### config.mk
export PLATFORM = ihp-sg13g2
export DESIGN_NAME = ripple_cnt_extender
export DESIGN_NICKNAME = d
export VERILOG_FILES = /design/src/rtl/ripple_ext_pkg.sv /design/src/rtl/ripple_sync_filter.sv /design/src/rtl/ripple_cnt_extender.sv
export SDC_FILE = /design/constraint.sdc
export NUM_CORES = 1
export LEC_CHECK = 0
export ABC_AREA = 1
export BUFFER_PORTS_ARGS = -buffer_cell sg13g2_buf_2
export CORE_MARGIN = 20
export CORE_UTILIZATION = 59
export DETAILED_ROUTE_END_ITERATION = 10
export PLACE_DENSITY = 0.85
export SLEW_MARGIN = 25
export SYNTH_ARGS = -nofsm -noshare
export SYNTH_HDL_FRONTEND = slang
export SYNTH_SLANG_ARGS = --single-unit
### constraint.sdc
create_clock -name clk -period 6.4 [get_ports clk]
set_clock_uncertainty 0.05 [all_clocks]
set_input_delay 0.96 -clock clk [delete_from_list [all_inputs] [get_ports clk]]
set_output_delay 0.96 -clock clk [all_outputs]
set_load 0.02 [all_outputs]
### src/rtl/ripple_ext_pkg.sv
// Shared types, default parameters and modular arithmetic helper for the
// ripple counter extender.
package ripple_ext_pkg;

    typedef enum logic {
        ARM   = 1'b0,
        TRACK = 1'b1
    } ext_state_e;

    localparam int unsigned DEF_CNT_W     = 3;
    localparam int unsigned DEF_EXT_W     = 16;
    localparam int unsigned DEF_STABLE_N  = 2;
    localparam int unsigned DEF_MAX_DELTA = 2;

    // Widest counter the difference helper supports.
    localparam int unsigned DIFF_W = 16;

    function automatic logic [DIFF_W-1:0] mod_diff(
        input logic [DIFF_W-1:0] a,
        input logic [DIFF_W-1:0] b,
        input int unsigned       w
    );
        logic [DIFF_W-1:0] mask;
        mask = (DIFF_W'(1) << w) - DIFF_W'(1);
        return (a - b) & mask;
    endfunction

endpackage

### src/rtl/ripple_sync_filter.sv
// Two-flop synchronizer for the ripple counter bus followed by a stability
// filter that accepts a value only after STABLE_N identical samples.
module ripple_sync_filter
    import ripple_ext_pkg::*;
#(
    parameter int unsigned CNT_W    = DEF_CNT_W,
    parameter int unsigned STABLE_N = DEF_STABLE_N
) (
    input  logic             clk,
    input  logic             rst,
    input  logic [CNT_W-1:0] ripple_q,
    output logic [CNT_W-1:0] cand,
    output logic             acc_valid
);

    localparam int unsigned     SW       = $clog2(STABLE_N);
    localparam logic [SW-1:0]   STAB_MAX = SW'(STABLE_N - 1);

    logic [CNT_W-1:0] s1_q, s2_q, s2_prev_q;
    logic [CNT_W-1:0] cand_q, cand_d;
    logic             cand_vld_q;
    logic [SW-1:0]    stab_cnt_q, stab_cnt_d;

    // Acceptance keys off the next stab_cnt so the value is handed over on
    // the same cycle the STABLE_N-th matching sample is seen.
    always_comb begin
        stab_cnt_d = stab_cnt_q;
        if (s2_q != s2_prev_q) begin
            stab_cnt_d = '0;
        end else if (stab_cnt_q != STAB_MAX) begin
            stab_cnt_d = stab_cnt_q + SW'(1);
        end
        acc_valid = (stab_cnt_d == STAB_MAX) && (!cand_vld_q || (s2_q != cand_q));
        cand_d    = acc_valid ? s2_q : cand_q;
    end

    assign cand = cand_d;

    always_ff @(posedge clk or negedge rst) begin
        if (!rst) begin
            s1_q       <= '0;
            s2_q       <= '0;
            s2_prev_q  <= '0;
            stab_cnt_q <= '0;
            cand_q     <= '0;
            cand_vld_q <= 1'b0;
        end else begin
            s1_q       <= ripple_q;
            s2_q       <= s1_q;
            s2_prev_q  <= s2_q;
            stab_cnt_q <= stab_cnt_d;
            cand_q     <= cand_d;
            cand_vld_q <= cand_vld_q | acc_valid;
        end
    end

endmodule

### src/rtl/ripple_cnt_extender.sv
// Extends a filtered ripple counter value into a wide event count with
// wrap, skip-error and overflow reporting.
module ripple_cnt_extender
    import ripple_ext_pkg::*;
#(
    parameter int unsigned CNT_W     = DEF_CNT_W,
    parameter int unsigned EXT_W     = DEF_EXT_W,
    parameter int unsigned STABLE_N  = DEF_STABLE_N,
    parameter int unsigned MAX_DELTA = DEF_MAX_DELTA
) (
    input  logic             clk,
    input  logic             rst,
    input  logic [CNT_W-1:0] ripple_q,
    input  logic             enable,
    input  logic             clr,
    output logic [EXT_W-1:0] ext_count,
    output logic             upd,
    output logic [CNT_W-1:0] delta,
    output logic             wrap,
    output logic             skip_err,
    output logic             ovf,
    output logic             locked
);

    localparam logic [CNT_W-1:0] MAX_D = CNT_W'(MAX_DELTA);

    logic [CNT_W-1:0] cand;
    logic             acc_valid;

    ripple_sync_filter #(
        .CNT_W   (CNT_W),
        .STABLE_N(STABLE_N)
    ) u_filter (
        .clk      (clk),
        .rst      (rst),
        .ripple_q (ripple_q),
        .cand     (cand),
        .acc_valid(acc_valid)
    );

    ext_state_e       state_q;
    logic [CNT_W-1:0] base_q;
    logic [EXT_W-1:0] ext_count_q;
    logic [CNT_W-1:0] delta_q;
    logic             upd_q, wrap_q, skip_err_q, ovf_q, locked_q;

    logic [CNT_W-1:0] step_d;
    logic [EXT_W:0]   sum_d;

    always_comb begin
        step_d = CNT_W'(mod_diff(DIFF_W'(cand), DIFF_W'(base_q), CNT_W));
        sum_d  = {1'b0, ext_count_q} + (EXT_W + 1)'(step_d);
    end

    always_ff @(posedge clk or negedge rst) begin
        if (!rst) begin
            state_q     <= ARM;
            base_q      <= '0;
            ext_count_q <= '0;
            delta_q     <= '0;
            upd_q       <= 1'b0;
            wrap_q      <= 1'b0;
            skip_err_q  <= 1'b0;
            ovf_q       <= 1'b0;
            locked_q    <= 1'b0;
        end else begin
            upd_q  <= 1'b0;
            wrap_q <= 1'b0;
            if (clr) begin
                ext_count_q <= '0;
                delta_q     <= '0;
                skip_err_q  <= 1'b0;
                ovf_q       <= 1'b0;
                locked_q    <= 1'b0;
                state_q     <= ARM;
            end else if (acc_valid) begin
                case (state_q)
                    ARM: begin
                        base_q   <= cand;
                        locked_q <= 1'b1;
                        state_q  <= TRACK;
                    end
                    TRACK: begin
                        base_q <= cand;
                        if (step_d > MAX_D) begin
                            skip_err_q <= 1'b1;
                        end else if ((step_d != '0) && enable) begin
                            ext_count_q <= sum_d[EXT_W-1:0];
                            if (sum_d[EXT_W]) ovf_q <= 1'b1;
                            upd_q   <= 1'b1;
                            delta_q <= step_d;
                            wrap_q  <= (cand < base_q);
                        end
                    end
                    default: state_q <= ARM;
                endcase
            end
        end
    end

    assign ext_count = ext_count_q;
    assign upd       = upd_q;
    assign delta     = delta_q;
    assign wrap      = wrap_q;
    assign skip_err  = skip_err_q;
    assign ovf       = ovf_q;
    assign locked    = locked_q;

endmodule

After elaboration in Yosys (flattened, before gate mapping)
Index checks and enable logic that the tools add are counted.
{ "word_totals": {"reg_bits": 42, "in_bits": 7, "output_inout_bits": 24, "elab_cells": 79} }
{ "op_classes": {"add_sub_neg": 3, "order_cmp": 2, "n_eq_ne": 4, "n_mux": 38, "bitwise_logic": 2, "n_reduce_logical": 15} }
{ "op_table": {"columns": ["cell", "count"], "rows": [
  ["16-bit two-way mux", 5],
  ["1-bit two-way mux", 27],
  ["3-bit two-way mux", 6],
  ["16-bit by 3-bit adder with 17-bit output", 1],
  ["2-bit nonzero test", 5],
  ["3-bit inequality test", 2],
  ["5-bit AND reduction", 1],
  ["2-bit inequality test, second input constant", 2],
  ["2-bit AND reduction", 2],
  ["4-bit AND reduction", 1],
  ["3-bit by 2-bit > comparator with 1-bit output, second input constant", 1],
  ["3-bit < comparator", 1],
  ["3-bit AND reduction", 1],
  ["3-bit nonzero test", 1],
  ["3-bit subtractor", 1],
  ["1-bit logical AND", 2],
  ["1-bit adder, second input constant", 1],
  ["1-bit zero test", 1],
  ["1-bit logical OR", 1],
  ["1-bit inverter", 1],
  ["1-bit OR", 1]
]} }

Logic depth before layout (Yosys ltp)
Gate-level depths: netlist of run 1.
{ "depth": {"word_depth": 13, "ltp_mapped": 22, "ltp_nobuf": 22} }

Modules after synthesis
From an unflattened synthesis of run 1, not the netlist that was laid out.
{ "unflattened": {"hier_cells": 213, "hier_area_um2": 3496.3} }
{ "modules_own_cells": {"columns": ["mod", "n_inst", "cells_each", "area_each_um2", "seq_area_each_um2"], "rows": [
  ["ripple_cnt_extender", 1, 176, 2627.3, 1371.7],
  ["ripple_sync_filter", 1, 37, 869.1, 636.9]
]} }

Worst setup path after synthesis of run 1
OpenSTA, ideal clock, no wires.
{ "synth_path": {"path_type": "reg-to-reg", "start": "register u_filter.s2_q[1]", "end": "register ext_count_q[15] (netlist: ext_count[15])", "setup_ps": 118, "arrival_ps": 2031, "required_time_ps": 6232, "path_slack_ps": 4200, "stages_incl_launch_ff": 18, "n_path_buf": 0, "period_less_slack_ps": 2200, "path_cell_list": "dfrbpq_1 xnor2_1 nor2b_2 nand2_2 nand2_1 nand3_1 a21oi_2 xor2_1 nand2_1 nand2_1 nand3_1 nor3_2 nand3_1 nor3_2 nand3_1 nor3_2 nand3_1 nor2b_1"} }
{ "synth_via": {"elab_chain_cells": 11, "word_cells_on_any_way": 20, "classes_between": "2 x add/sub; 1 x order compare; 3 x eq/ne; 7 x mux; 7 x reduce/logical"} }
{ "synth_lines": {"columns": ["element", "line", "rtl"], "rows": [
  ["from (decl)", "ripple_sync_filter.sv:19", "logic [CNT_W-1:0] s1_q, s2_q, s2_prev_q;"],
  ["from (signal assigned)", "ripple_sync_filter.sv:49", "s2_q <= s1_q;"],
  ["3-bit inequality test, on equally long branches", "ripple_sync_filter.sv:28, ripple_sync_filter.sv:33", null],
  ["1-bit two-way mux / 1-bit logical OR (equally long branches)", "ripple_sync_filter.sv:28, ripple_sync_filter.sv:33", null],
  ["1-bit logical AND", "ripple_sync_filter.sv:33", "acc_valid = (stab_cnt_d == STAB_MAX) && (!cand_vld_q || (s2_q != cand_q));"],
  ["3-bit two-way mux", "ripple_sync_filter.sv:34", "cand_d = acc_valid ? s2_q : cand_q;"],
  ["3-bit subtractor", "ripple_ext_pkg.sv:25", "return (a - b) & mask;"],
  ["16-bit by 3-bit adder with 17-bit output", "ripple_cnt_extender.sv:52", "sum_d = {1'b0, ext_count_q} + (EXT_W + 1)'(step_d);"],
  ["16-bit two-way mux", "ripple_cnt_extender.sv:87", "end else if ((step_d != '0) && enable) begin"],
  ["16-bit two-way mux", "ripple_cnt_extender.sv:85", "if (step_d > MAX_D) begin"],
  ["16-bit two-way mux", "ripple_cnt_extender.sv:77", "case (state_q)"],
  ["16-bit two-way mux", "ripple_cnt_extender.sv:76", "end else if (acc_valid) begin"],
  ["16-bit two-way mux", "ripple_cnt_extender.sv:69", "if (clr) begin"],
  ["to (signal assigned)", "ripple_cnt_extender.sv:88", "ext_count_q <= sum_d[EXT_W-1:0];"],
  ["to (decl)", "ripple_cnt_extender.sv:43", "logic [EXT_W-1:0] ext_count_q;"]
]} }
Several ways; a longest one is shown, not always the timed one. The select of a mux whose other input is x is not followed.
A chain may end at the register's enable or synchronous reset.

Worst setup path in the final report of run 1
{ "layout_path": {"start": "register u_filter.s2_q[1]", "end": "register ovf_q (netlist: ovf)"} }
{ "layout_via": {"elab_chain_cells": 9, "word_cells_on_any_way": 16, "classes_between": "2 x add/sub; 1 x order compare; 3 x eq/ne; 2 x mux; 8 x reduce/logical"} }
{ "layout_lines": {"columns": ["element", "line", "rtl"], "rows": [
  ["parallel branches: the longest is 8 deep, another holds 16-bit by 3-bit adder with 17-bit output", null, null],
  ["5-bit AND reduction (no source line) *", null, null],
  ["to (signal assigned)", "ripple_cnt_extender.sv:64", "ovf_q <= 1'b0;"],
  ["to (signal assigned)", "ripple_cnt_extender.sv:73", "ovf_q <= 1'b0;"],
  ["to (signal assigned)", "ripple_cnt_extender.sv:89", "if (sum_d[EXT_W]) ovf_q <= 1'b1;"],
  ["to (decl)", "ripple_cnt_extender.sv:45", "logic upd_q, wrap_q, skip_err_q, ovf_q, locked_q;"]
]} }
Mark *: on every way between the ends.

==> out/summary.md, run 1 <==
### Pwr
* 22.0% — switching portion of total power
* 133 µW — net load switching power
* 18.5% — relative contribution of the clock network to total power
* 1.82 mV — maximum vdd ir drop
* 154 nW/µm² — PD cells
* 119 nW — standby leakage power
* 18.3% — combinational cell fraction of total power
* 63.2% — Reg power frac
* 472 µW — internal power

### Critical path
* nand3_1 — Most common cell on crit path
* 19 — Levels on crit path
* simple AND/OR/NAND/NOR gates — Crit path max-delay family
* dfrbpq_1 — critical-path cell with the highest stage delay
* 6440 ps — CP required
* 1 — Buffers & Inverters on Critical Path
* xor2_1, nor2_1, nand2_1, nand2_2, buf_1, nor2_1, a21oi_2, xnor2_1, xor2_1, nand2_1, nand2_1, nand3_1, nor3_2, nand3_1, nor3_2, nand3_1, nor3_2, nand3_1, a21oi_1 — cell chain of the critical path
* flip-flop — Worst setup EP type
* 19 — worst-case reg-to-reg path depth
* 2730 ps — critical path arrival
* 8 — critical-path maximum fanout
* 230 ps — maximum single-stage delay on the critical path
* flip-flop to flip-flop — kind of critical path
* flip-flop — type of element launching the critical path

### Layout
* 71.9% — final core area utilization
* 245 — filler cell count in the final layout
* 3920 µm² — finished layout cell area
* 262 — Final Non-Filler Cells
* 18.3% — share of final-layout standard cells stronger than drive strength 1
* 0 — number of antenna repair diodes
* 264 — Final #Nets
* 14.6% — layout overhead on the synthesized area

### Routing
* 4 — first-pass iteration count of the detailed router
* 5.60 — mean number of vias per cell
* 20.3 µm — per-cell routed wire length
* 0 — Residual DRC
* 1468 — vias post-DR
* 78 — number of DRC violations after detailed-routing iteration 0
* 0 — antenna-violating nets left
* 5.31 mm — WL final

### GRT
* 0% — Metal4 layer usage reported by global route
* 15.1% — Metal2 GRT Util
* 8.66 mm — wire length of the first global-routing pass
* 0 — number of antenna violations at the first check in global routing
* 5.72% — overall routing resource usage
* Metal2 — busiest layer in global routing
* 8.65% — GR Layer Usage Metal3
* 9 — maximum number of pins on one net before global-route repair
* 1482 — via count of the first global-routing pass
* 0 — total global routing overflow

### Floorplan
* 0 — tap cell count
* 116 µm — Die Ht
* 13500 µm² — die area
* 116 µm — floorplan die width
* 62.7% — initial core utilization
* 31 — count of boundary I/O pins
* 5450 µm² — Core Area
* 19 — Cell Rows

### Timing
* 0 — setup violation total in the final timing report
* 0 — number of max-fanout violations in the final report
* 0 — final count of hold timing violations
* 0 ps — Post-Route Setup TNS
* 3720 ps — final setup slack of the worst path
* 41.9% — post-route fraction of the period consumed by the critical path
* 0 — final-report max-slew violation count
* 267 ps — Slew @ Worst Pin
* no — RSZ-0062 raised after global routing
* 89.3% — max-slew headroom at the worst pin
* 0.373 GHz — upper clock frequency limit
* 2680 ps — minimum clock period after layout

### Status
* complete, no violations — outcome

### Logic synthesis
* 58.8% — sequential area share after synthesis
* dfrbpq_1 — cell accounting for the most synthesized area
* 208 — Cells after Synth
* 1 — total of warnings raised by yosys
* 215 — syn_nets
* 3420 µm² — post-synthesis cell area
* 41 — register bit total from synthesis
* dfrbpq_1 (59%), nand2_1 (6.4%), inv_1 (5.7%) — top area cells in the synthesized netlist
* 21 — number of different library cells in the post-synthesis netlist
* 58.8% — portion of synthesized cell area occupied by the leading cell type
* 16.4 µm² — post-synthesis average cell area

### Clocking
* 9 — number of buffers inserted during clock tree synthesis
* 40 ps — register clock-pin slew on the reported worst setup and hold paths
* 0 — post-cts repair resize count
* 0 — hold_buf cts
* 220 ps — worst-skew pair later-pin latency
* 3 — H-Tree Depth
* 2 — Max Root-Sink Buffers
* 0 — post-CTS setup buffer count
* buf_4 — clock root buffer master
* built — CTS tree
* 41 — Num Clock Sinks

### Place
* 3750 ps — worst slack after detailed placement
* 0.513 — routability cong.
* 246 — number of placed cells counting well taps
* 30 — PortBufs
* 3750 µm² — placement-stage cell area
* 4.20 mm — HPWL Detailed

### Run
* 0 — total of max-cap violations

### Hold path
* 0 — Hold Path Depth
* flip-flop to flip-flop — class of the most critical hold timing path

==> per-stage QoR <==
| stage | total power, mW | hold WS [ps] |
|---|---|---|
| floorplan | 0.470 | 134 |
| finish | 0.605 | 142 |
| global route | 0.632 | 150 |
| CTS | 0.607 | 144 |
| detailed placement | 0.496 | 134 |
| global placement | 0.491 | 134 |
==> synthesized netlist by cell type, drive strengths merged <==
cell,number
a21oi,14
a221oi,4
and2,6
buf,3
dfrbpq,41
inv,36
nand2,32
nand2b,6
nand3,16
nor2,18
nor2b,3
nor3,9
nor4,1
o21ai,10
xnor2,4
xor2,5
==> final timing paths <==
path / startpoint / to / slack [ps]
setup / recovery: u_filter.s2_q[1]$_DFF_PN0_ / ovf$_DFFE_PN0P_ / 3720
hold / removal: u_filter.s1_q[1]$_DFF_PN0_ / u_filter.s2_q[1]$_DFF_PN0_ / 140
hold reg to reg: u_filter.s1_q[1]$_DFF_PN0_ / u_filter.s2_q[1]$_DFF_PN0_ / 140
setup reg to reg: u_filter.s2_q[1]$_DFF_PN0_ / ovf$_DFFE_PN0P_ / 3720
max in group asynchronous: rst / ext_count[10]$_DFFE_PN0P_ / 4920
min in group asynchronous: rst / ext_count[4]$_DFFE_PN0P_ / 1080
==> registers in the layout, indices dropped and copies added, names as in the netlist <==
register and cells:
ext_count 16, ovf 1, u_filter.s1_q 3, wrap 1, u_filter.s2_prev_q 3, state_q 1, skip_err 1, u_filter.cand_q 3
u_filter.cand_vld_q 1, locked 1, base_q 3, u_filter.s2_q 3, upd 1, delta 3
==> metal layers <==
metal   vias up  wire (µm)
Metal1      800          -
Metal3       30       2310
Metal2      638       2900
Metal4        0        103
Metal5        -          0
==> cells by family (layout without fill, tap and decap cells) <==
| group | after synthesis | after routing | synth area share [%] |
|---|---|---|---|
| flip-flops | 41 | 41 | 58.8 |
| XOR/XNOR | 9 | 9 | 3.82 |
| AO/OA/AOI/OAI | 28 | 28 | 8.39 |
| AND/OR/NAND/NOR | 91 | 91 | 22.6 |
| buffers and inverters | 39 | 93 | 6.37 |
==> power by group through the flow <==
stage,registers [mW],clock network (mW),logic [mW]
2_1_floorplan,0.384,0,0.0859
3_3_place_gp,0.386,0,0.105
3_5_place_dp,0.386,0,0.109
4_1_cts,0.382,0.115,0.110
5_1_grt,0.384,0.124,0.124
6_report,0.382,0.112,0.111
==> final cells by class <==
type                       count  area (µm²)  area share (%)
timing repair buffer          41         352            8.99
inverter                      36         196            5.00
sequential                    41        2010            51.3
clock buffer                   9         131            3.34
clock inverter                 7        38.1           0.973
multi-input combinational    128        1190            30.4
==> placed cells by master, fill, tap and decap left out, drive strengths merged <==
cell type	n
and2	6
inv	43
a221oi	4
o21ai	10
nand3	16
xor2	5
buf	50
nor2b	3
dfrbpq	41
nor3	9
a21oi	14
nand2b	6
nor4	1
nor2	18
xnor2	4
nand2	32
(Power assumes the default switching activity.)
==> inputs of run 2 (changes only) <==
--- a/config.mk
+++ b/config.mk
@@ -8,9 +8,9 @@
 export ABC_AREA = 1
 export BUFFER_PORTS_ARGS = -buffer_cell sg13g2_buf_2
 export CORE_MARGIN = 20
-export CORE_UTILIZATION = 59
+export CORE_UTILIZATION = 50
 export DETAILED_ROUTE_END_ITERATION = 10
-export PLACE_DENSITY = 0.85
+export PLACE_DENSITY = 0.76
 export SLEW_MARGIN = 25
 export SYNTH_ARGS = -nofsm -noshare
 export SYNTH_HDL_FRONTEND = slang
==> constraint.sdc (replaced) <==
create_clock -name clk -period 2.4 [get_ports clk]
set_clock_uncertainty 0.05 [all_clocks]
set_input_delay 0.36 -clock clk [delete_from_list [all_inputs] [get_ports clk]]
set_output_delay 0.36 -clock clk [all_outputs]
set_load 0.02 [all_outputs]
==> run 2 against run 1 <==
Compared with the run above:
- total power increased to 2.8 times the previous value
- design area increased by 8.9%
- via count increased by 15%
- combinational power increased to 3.4 times the previous value
- register-to-register slack got worse by 3700 ps
- cell count increased by 15%
- largest power group unchanged
- critical path type unchanged
- wire length increased by 14%
- sequential share of layout area decreased by 4.1 points
- die area increased by 12%
- utilization decreased by 6.4 points
==> out/summary.md, run 2 (same netlist as run 1, synthesis figures left out) <==
### Status
* complete, no violations — outcome

### Floorplan
* 21 — Cell Rows
* 6520 µm² — Core Area
* 123 µm — floorplan die width
* 123 µm — Die Ht
* 31 — count of boundary I/O pins
* 0 — tap cell count
* 52.4% — initial core utilization
* 15000 µm² — die area

### Clocking
* 3 — H-Tree Depth
* 0 — hold_buf cts
* built — CTS tree
* 220 ps — worst-skew pair later-pin latency
* 41 — Num Clock Sinks
* buf_4 — clock root buffer master
* 9 — number of buffers inserted during clock tree synthesis
* 2 — Max Root-Sink Buffers
* 40 ps — register clock-pin slew on the reported worst setup and hold paths

### Timing
* 2390 ps — minimum clock period after layout
* 99.7% — post-route fraction of the period consumed by the critical path
* 6.47 ps — final setup slack of the worst path
* 89.4% — max-slew headroom at the worst pin
* 0 — final count of hold timing violations
* 0.418 GHz — upper clock frequency limit
* 0 — setup violation total in the final timing report
* 0 — final-report max-slew violation count
* yes — RSZ-0062 raised after global routing
* 265 ps — Slew @ Worst Pin
* 0 — number of max-fanout violations in the final report

### Routing
* 0 — antenna-violating nets left
* 1694 — vias post-DR
* 5.65 — mean number of vias per cell
* 6.07 mm — WL final
* 4 — first-pass iteration count of the detailed router
* 20.2 µm — per-cell routed wire length
* 93 — number of DRC violations after detailed-routing iteration 0
* 0 — Residual DRC

### Pwr
* 398 nW/µm² — PD cells
* 3.23 mV — maximum vdd ir drop
* 165 nW — standby leakage power

### GRT
* 0 — number of antenna violations at the first check in global routing
* 0 — total global routing overflow
* 5.59% — overall routing resource usage
* 9.51 mm — wire length of the first global-routing pass
* 1607 — via count of the first global-routing pass
* 9 — maximum number of pins on one net before global-route repair

### Layout
* 302 — Final #Nets
* 0 — number of antenna repair diodes
* buf_1 — most common cell after layout, fill and taps aside
* 23.0% — share of final-layout standard cells stronger than drive strength 1
* 24.9% — layout overhead on the synthesized area
* 16 — number of flip-flops under the largest register name
* 325 — filler cell count in the final layout
* 65.5% — final core area utilization
* buf_1 (45), inv_1 (43), dfrbpq_1 (38), buf_2 (33), nand2_1 (24) — commonest non-fill, non-tap cells in the layout

### Critical path
* flip-flop — Worst setup EP type
* 2460 ps — critical path arrival
* flip-flop — type of element launching the critical path
* 5 — critical-path maximum fanout
* flip-flop to flip-flop — kind of critical path
* 2460 ps — CP required

### Place
* 4.18 mm — HPWL Detailed
* 0.503 — routability cong.
* 30 — PortBufs
* -56.3 ps — worst slack after detailed placement

### Hold path
* flip-flop to flip-flop — class of the most critical hold timing path

### Run
* 0 — total of max-cap violations

run 2: layout make-up:
type	count	area (µm²)	area share (%)
Clock buffer	9	131	3.06
Clock inverter	7	38.1	0.893
Inverter	36	196	4.59
Multi-Input combinational cell	128	1250	29.2
Sequential cell	41	2010	47.2
Timing Repair Buffer	79	640	15.0
run 2: worst paths after layout:
kind	start	depth (start not counted)	slack [ps]	endpoint
worst max-delay path	u_filter.s2_q[0]$_DFF_PN0_	19	6	ext_count[14]$_DFFE_PN0P_
worst min-delay path	u_filter.s1_q[1]$_DFF_PN0_	0	150	u_filter.s2_q[1]$_DFF_PN0_
worst max register to register	u_filter.s2_q[0]$_DFF_PN0_	19	6	ext_count[14]$_DFFE_PN0P_
worst min register to register	u_filter.s1_q[1]$_DFF_PN0_	0	150	u_filter.s2_q[1]$_DFF_PN0_
max in group asynchronous	rst	3	1490	u_filter.s2_prev_q[0]$_DFF_PN0_
min in group asynchronous	rst	1	270	delta[1]$_DFFE_PN0P_
run 2: worst max-delay path, stage by stage (launching register included):
cell	delay, ps
dfrbpq_2	200
xnor2_1	100
nand2_1	90
nor2b_2	100
nand2_2	120
buf_2	110
a21oi_2	80
xnor2_1	130
xor2_1	200
nand2_2	100
nand2_2	50
nand3_1	120
nor3_2	100
nand3_1	130
nor3_2	110
nand3_1	130
nor3_2	120
buf_1	110
and2_1	90
nor3_1	40
run 2: through the flow:
| step | hold WS [ps] | area, µm² | setup TNS, ps | total power [mW] | instances |
|---|---|---|---|---|---|
| global route | 140 | 4270 | -1100 | 1.78 | 300 |
| CTS | 147 | 4100 | 0 | 1.64 | 286 |
| detailed placement | 134 | 3780 | -92.8 | 1.32 | 251 |
| floorplan | 134 | 3420 | 0 | 1.25 | 208 |
| finish | 148 | 4270 | 0 | 1.70 | 300 |
| global placement | 134 | 3780 | 0 | 1.31 | 251 |
run 2: power by group:
part	switching, mW	total (mW)	internal, mW
clock	0.153	0.299	0.146
sequential	0.0273	1.02	0.992
combinational	0.211	0.378	0.167
run 2: what timing repair did:
item / CTS / global route
setup buffers: 19 / 18
endpoints found under the setup margin: 3 / 12
resized for setup: 5 / 14
pin swaps: 4 / 19
run 2: metal layers:
| layer | global-route usage, % | routed length (µm) |
|---|---|---|
| Metal4 | 0 | 285 |
| Metal5 | 0 | 0 |
| Metal2 | 15.0 | 3280 |
| Metal3 | 8.22 | 2510 |
==> inputs of run 3 (changes only) <==
==> constraint.sdc (replaced) <==
create_clock -name clk -period 2.4 [get_ports clk]
set_clock_uncertainty 0.05 [all_clocks]
set_input_delay 0.48 -clock clk [delete_from_list [all_inputs] [get_ports clk]]
set_output_delay 0.48 -clock clk [all_outputs]
set_load 0.02 [all_outputs]
==> run 3 against run 2 <==
Compared with the run above:
- the flow now finishes with violations (negative setup slack)
- critical endpoint is now ext_count[11]$_DFFE_PN0P_
- register-to-register slack got worse by 60 ps
- clock-buffer cell count unchanged
- via count decreased by 10%
- worst hold slack got worse by 2.3 ps
==> out/summary.md, run 3 (same netlist as run 1, synthesis figures left out) <==
### Layout
* 16 — number of flip-flops under the largest register name
* inv_1 — most common cell after layout, fill and taps aside
* 337 — filler cell count in the final layout
* 0 — number of antenna repair diodes
* inv_1 (43), dfrbpq_1 (38), buf_1 (33), buf_2 (31), nand2_1 (27) — commonest non-fill, non-tap cells in the layout
* 21.4% — share of final-layout standard cells stronger than drive strength 1
* 287 — Final #Nets
* 4130 µm² — finished layout cell area
* 20.9% — layout overhead on the synthesized area

### Timing
* 0 — final count of hold timing violations
* 0 — final-report max-slew violation count
* yes — RSZ-0062 raised after global routing
* 251 ps — Slew @ Worst Pin
* 145 ps — final hold slack
* 7 — setup violation total in the final timing report
* -49.0 ps — final setup slack of the worst path
* 0.408 GHz — upper clock frequency limit
* 2450 ps — minimum clock period after layout
* 0 — number of max-fanout violations in the final report
* 90.0% — max-slew headroom at the worst pin
* -174 ps — Post-Route Setup TNS
* 102% — post-route fraction of the period consumed by the critical path

### Pwr
* 22.1% — switching portion of total power
* 365 µW — net load switching power
* 18.1% — relative contribution of the clock network to total power
* 400 nW/µm² — PD cells
* 20.2% — combinational cell fraction of total power
* 61.7% — Reg power frac
* 168 nW — standby leakage power
* 1.29 mW — internal power
* 2.69 mV — maximum vdd ir drop
* 1.65 mW — post-layout power

### Critical path
* flip-flop to flip-flop — kind of critical path
* xnor2_1, nand2_1, nor2b_2, nand2_2, nand2_2, nand3_1, a21oi_2, xor2_1, nand2_2, nand2_2, nand3_1, nor3_2, nand3_1, nor3_2, buf_1, buf_2, and2_2, and2_1, nor2_1, nor3_1 — cell chain of the critical path
* flip-flop — Worst setup EP type
* 2440 ps — CP required
* 6 — critical-path maximum fanout
* 220 ps — maximum single-stage delay on the critical path
* 2490 ps — critical path arrival
* nand2_2 — Most common cell on crit path
* flip-flop — type of element launching the critical path
* dfrbpq_2 — critical-path cell with the highest stage delay

### Place
* 30 — PortBufs
* 3780 µm² — placement-stage cell area
* 0.504 — routability cong.
* 4.22 mm — HPWL Detailed
* -80.0 ps — worst slack after detailed placement

### Floorplan
* 31 — count of boundary I/O pins
* 15000 µm² — die area
* 0 — tap cell count
* 6520 µm² — Core Area
* 52.4% — initial core utilization
* 123 µm — Die Ht
* 123 µm — floorplan die width
* 21 — Cell Rows

### GRT
* 0 — number of antenna violations at the first check in global routing
* 9 — maximum number of pins on one net before global-route repair
* 0 — total global routing overflow
* 9.26 mm — wire length of the first global-routing pass
* 1567 — via count of the first global-routing pass
* 5.46% — overall routing resource usage

### Routing
* 20.0 µm — per-cell routed wire length
* 3.19 mm — routed length on Metal2
* 4 — first-pass iteration count of the detailed router
* 105 µm — amount of wire on Metal4 after detailed routing
* 0 — Residual DRC
* 63 — number of DRC violations after detailed-routing iteration 0
* 5.70 mm — WL final
* 5.35 — mean number of vias per cell
* 0 — antenna-violating nets left
* 1524 — vias post-DR
* 2.41 mm — Metal3 wire length

### Clocking
* buf_4 — clock root buffer master
* 41 — Num Clock Sinks
* 220 ps — worst-skew pair later-pin latency
* 0 — hold_buf cts
* 3 — H-Tree Depth
* 2 — Max Root-Sink Buffers
* 9 — number of buffers inserted during clock tree synthesis
* 40 ps — register clock-pin slew on the reported worst setup and hold paths
* built — CTS tree

### Status
* negative setup slack — violated checks
* finished, violations left — outcome

### Run
* 0 — total of max-cap violations

### Hold path
* flip-flop to flip-flop — class of the most critical hold timing path

## run 3: cell count changes in the layout (fill, tap and decap cells not counted)
cell	delta
buf_1	-12
nand2b_1	-1
nand2_1	+3
nor2_2	-3
buf_2	-2
buf_4	-1
nand2b_2	+1
nand2_2	-3
nor2_1	+3
## run 3: critical path: cells and delay by family, from the launching register on
kind / cells / cell delay, ps
compound gates: 1 / 130
simple gates: 15 / 1490
xor+xnor: 2 / 280
flops: 1 / 220
buf+inv: 2 / 160
## run 3: layout make-up
type / instances / area [µm²] / area share [%]
clock buffers: 9 / 131 / 3.16
flip-flops and latches: 41 / 2010 / 48.8
clock inverters: 7 / 38.1 / 0.923
multi-input cells: 128 / 1230 / 29.8
inverters: 36 / 196 / 4.75
repair buffers: 64 / 521 / 12.6
## run 3: timing repair
item / CTS / global route
endpoints found under the setup margin: 3 / 9
pin swaps: 4 / 15
setup buffers: 11 / 11
gates resized for setup: 3 / 10
hold endpoints to repair: 0 / 0
## run 3: path summary, 6_finish.rpt
path,start,end,slack (ps),cells after the start
worst max-delay path,u_filter.s2_q[0]$_DFF_PN0_,ext_count[11]$_DFFE_PN0P_,-50,20
worst min-delay path,u_filter.s1_q[0]$_DFF_PN0_,u_filter.s2_q[0]$_DFF_PN0_,150,0
worst max register to register,u_filter.s2_q[0]$_DFF_PN0_,ext_count[11]$_DFFE_PN0P_,-50,20
worst min register to register,u_filter.s1_q[0]$_DFF_PN0_,u_filter.s2_q[0]$_DFF_PN0_,150,0
min in group asynchronous,rst,delta[1]$_DFFE_PN0P_,420,1
max in group asynchronous,rst,u_filter.s1_q[1]$_DFF_PN0_,1370,3
## run 3: per-layer routing
layer,part of all wire (%),up-vias,track usage (%)
Metal2,56,652,14.6
Metal3,42,25,8.08
Metal1,-,847,-
Metal4,1.8,0,0
Metal5,0,-,0
## run 3: through the flow
stage / cells / util [%]
3_5_place_dp: 251 / 58.1
6_report: 285 / 63.4
4_1_cts: 278 / 62.0
2_1_floorplan: 208 / -
5_1_grt: 285 / 63.4
3_3_place_gp: 251 / 58.1
## run 3: power groups by stage
stage	clock network (mW)	logic [mW]	registers, mW
floorplan	0	0.229	1.02
global placement	0	0.285	1.03
detailed placement	0	0.292	1.03
CTS	0.308	0.302	1.02
global route	0.337	0.376	1.02
finish	0.299	0.334	1.02
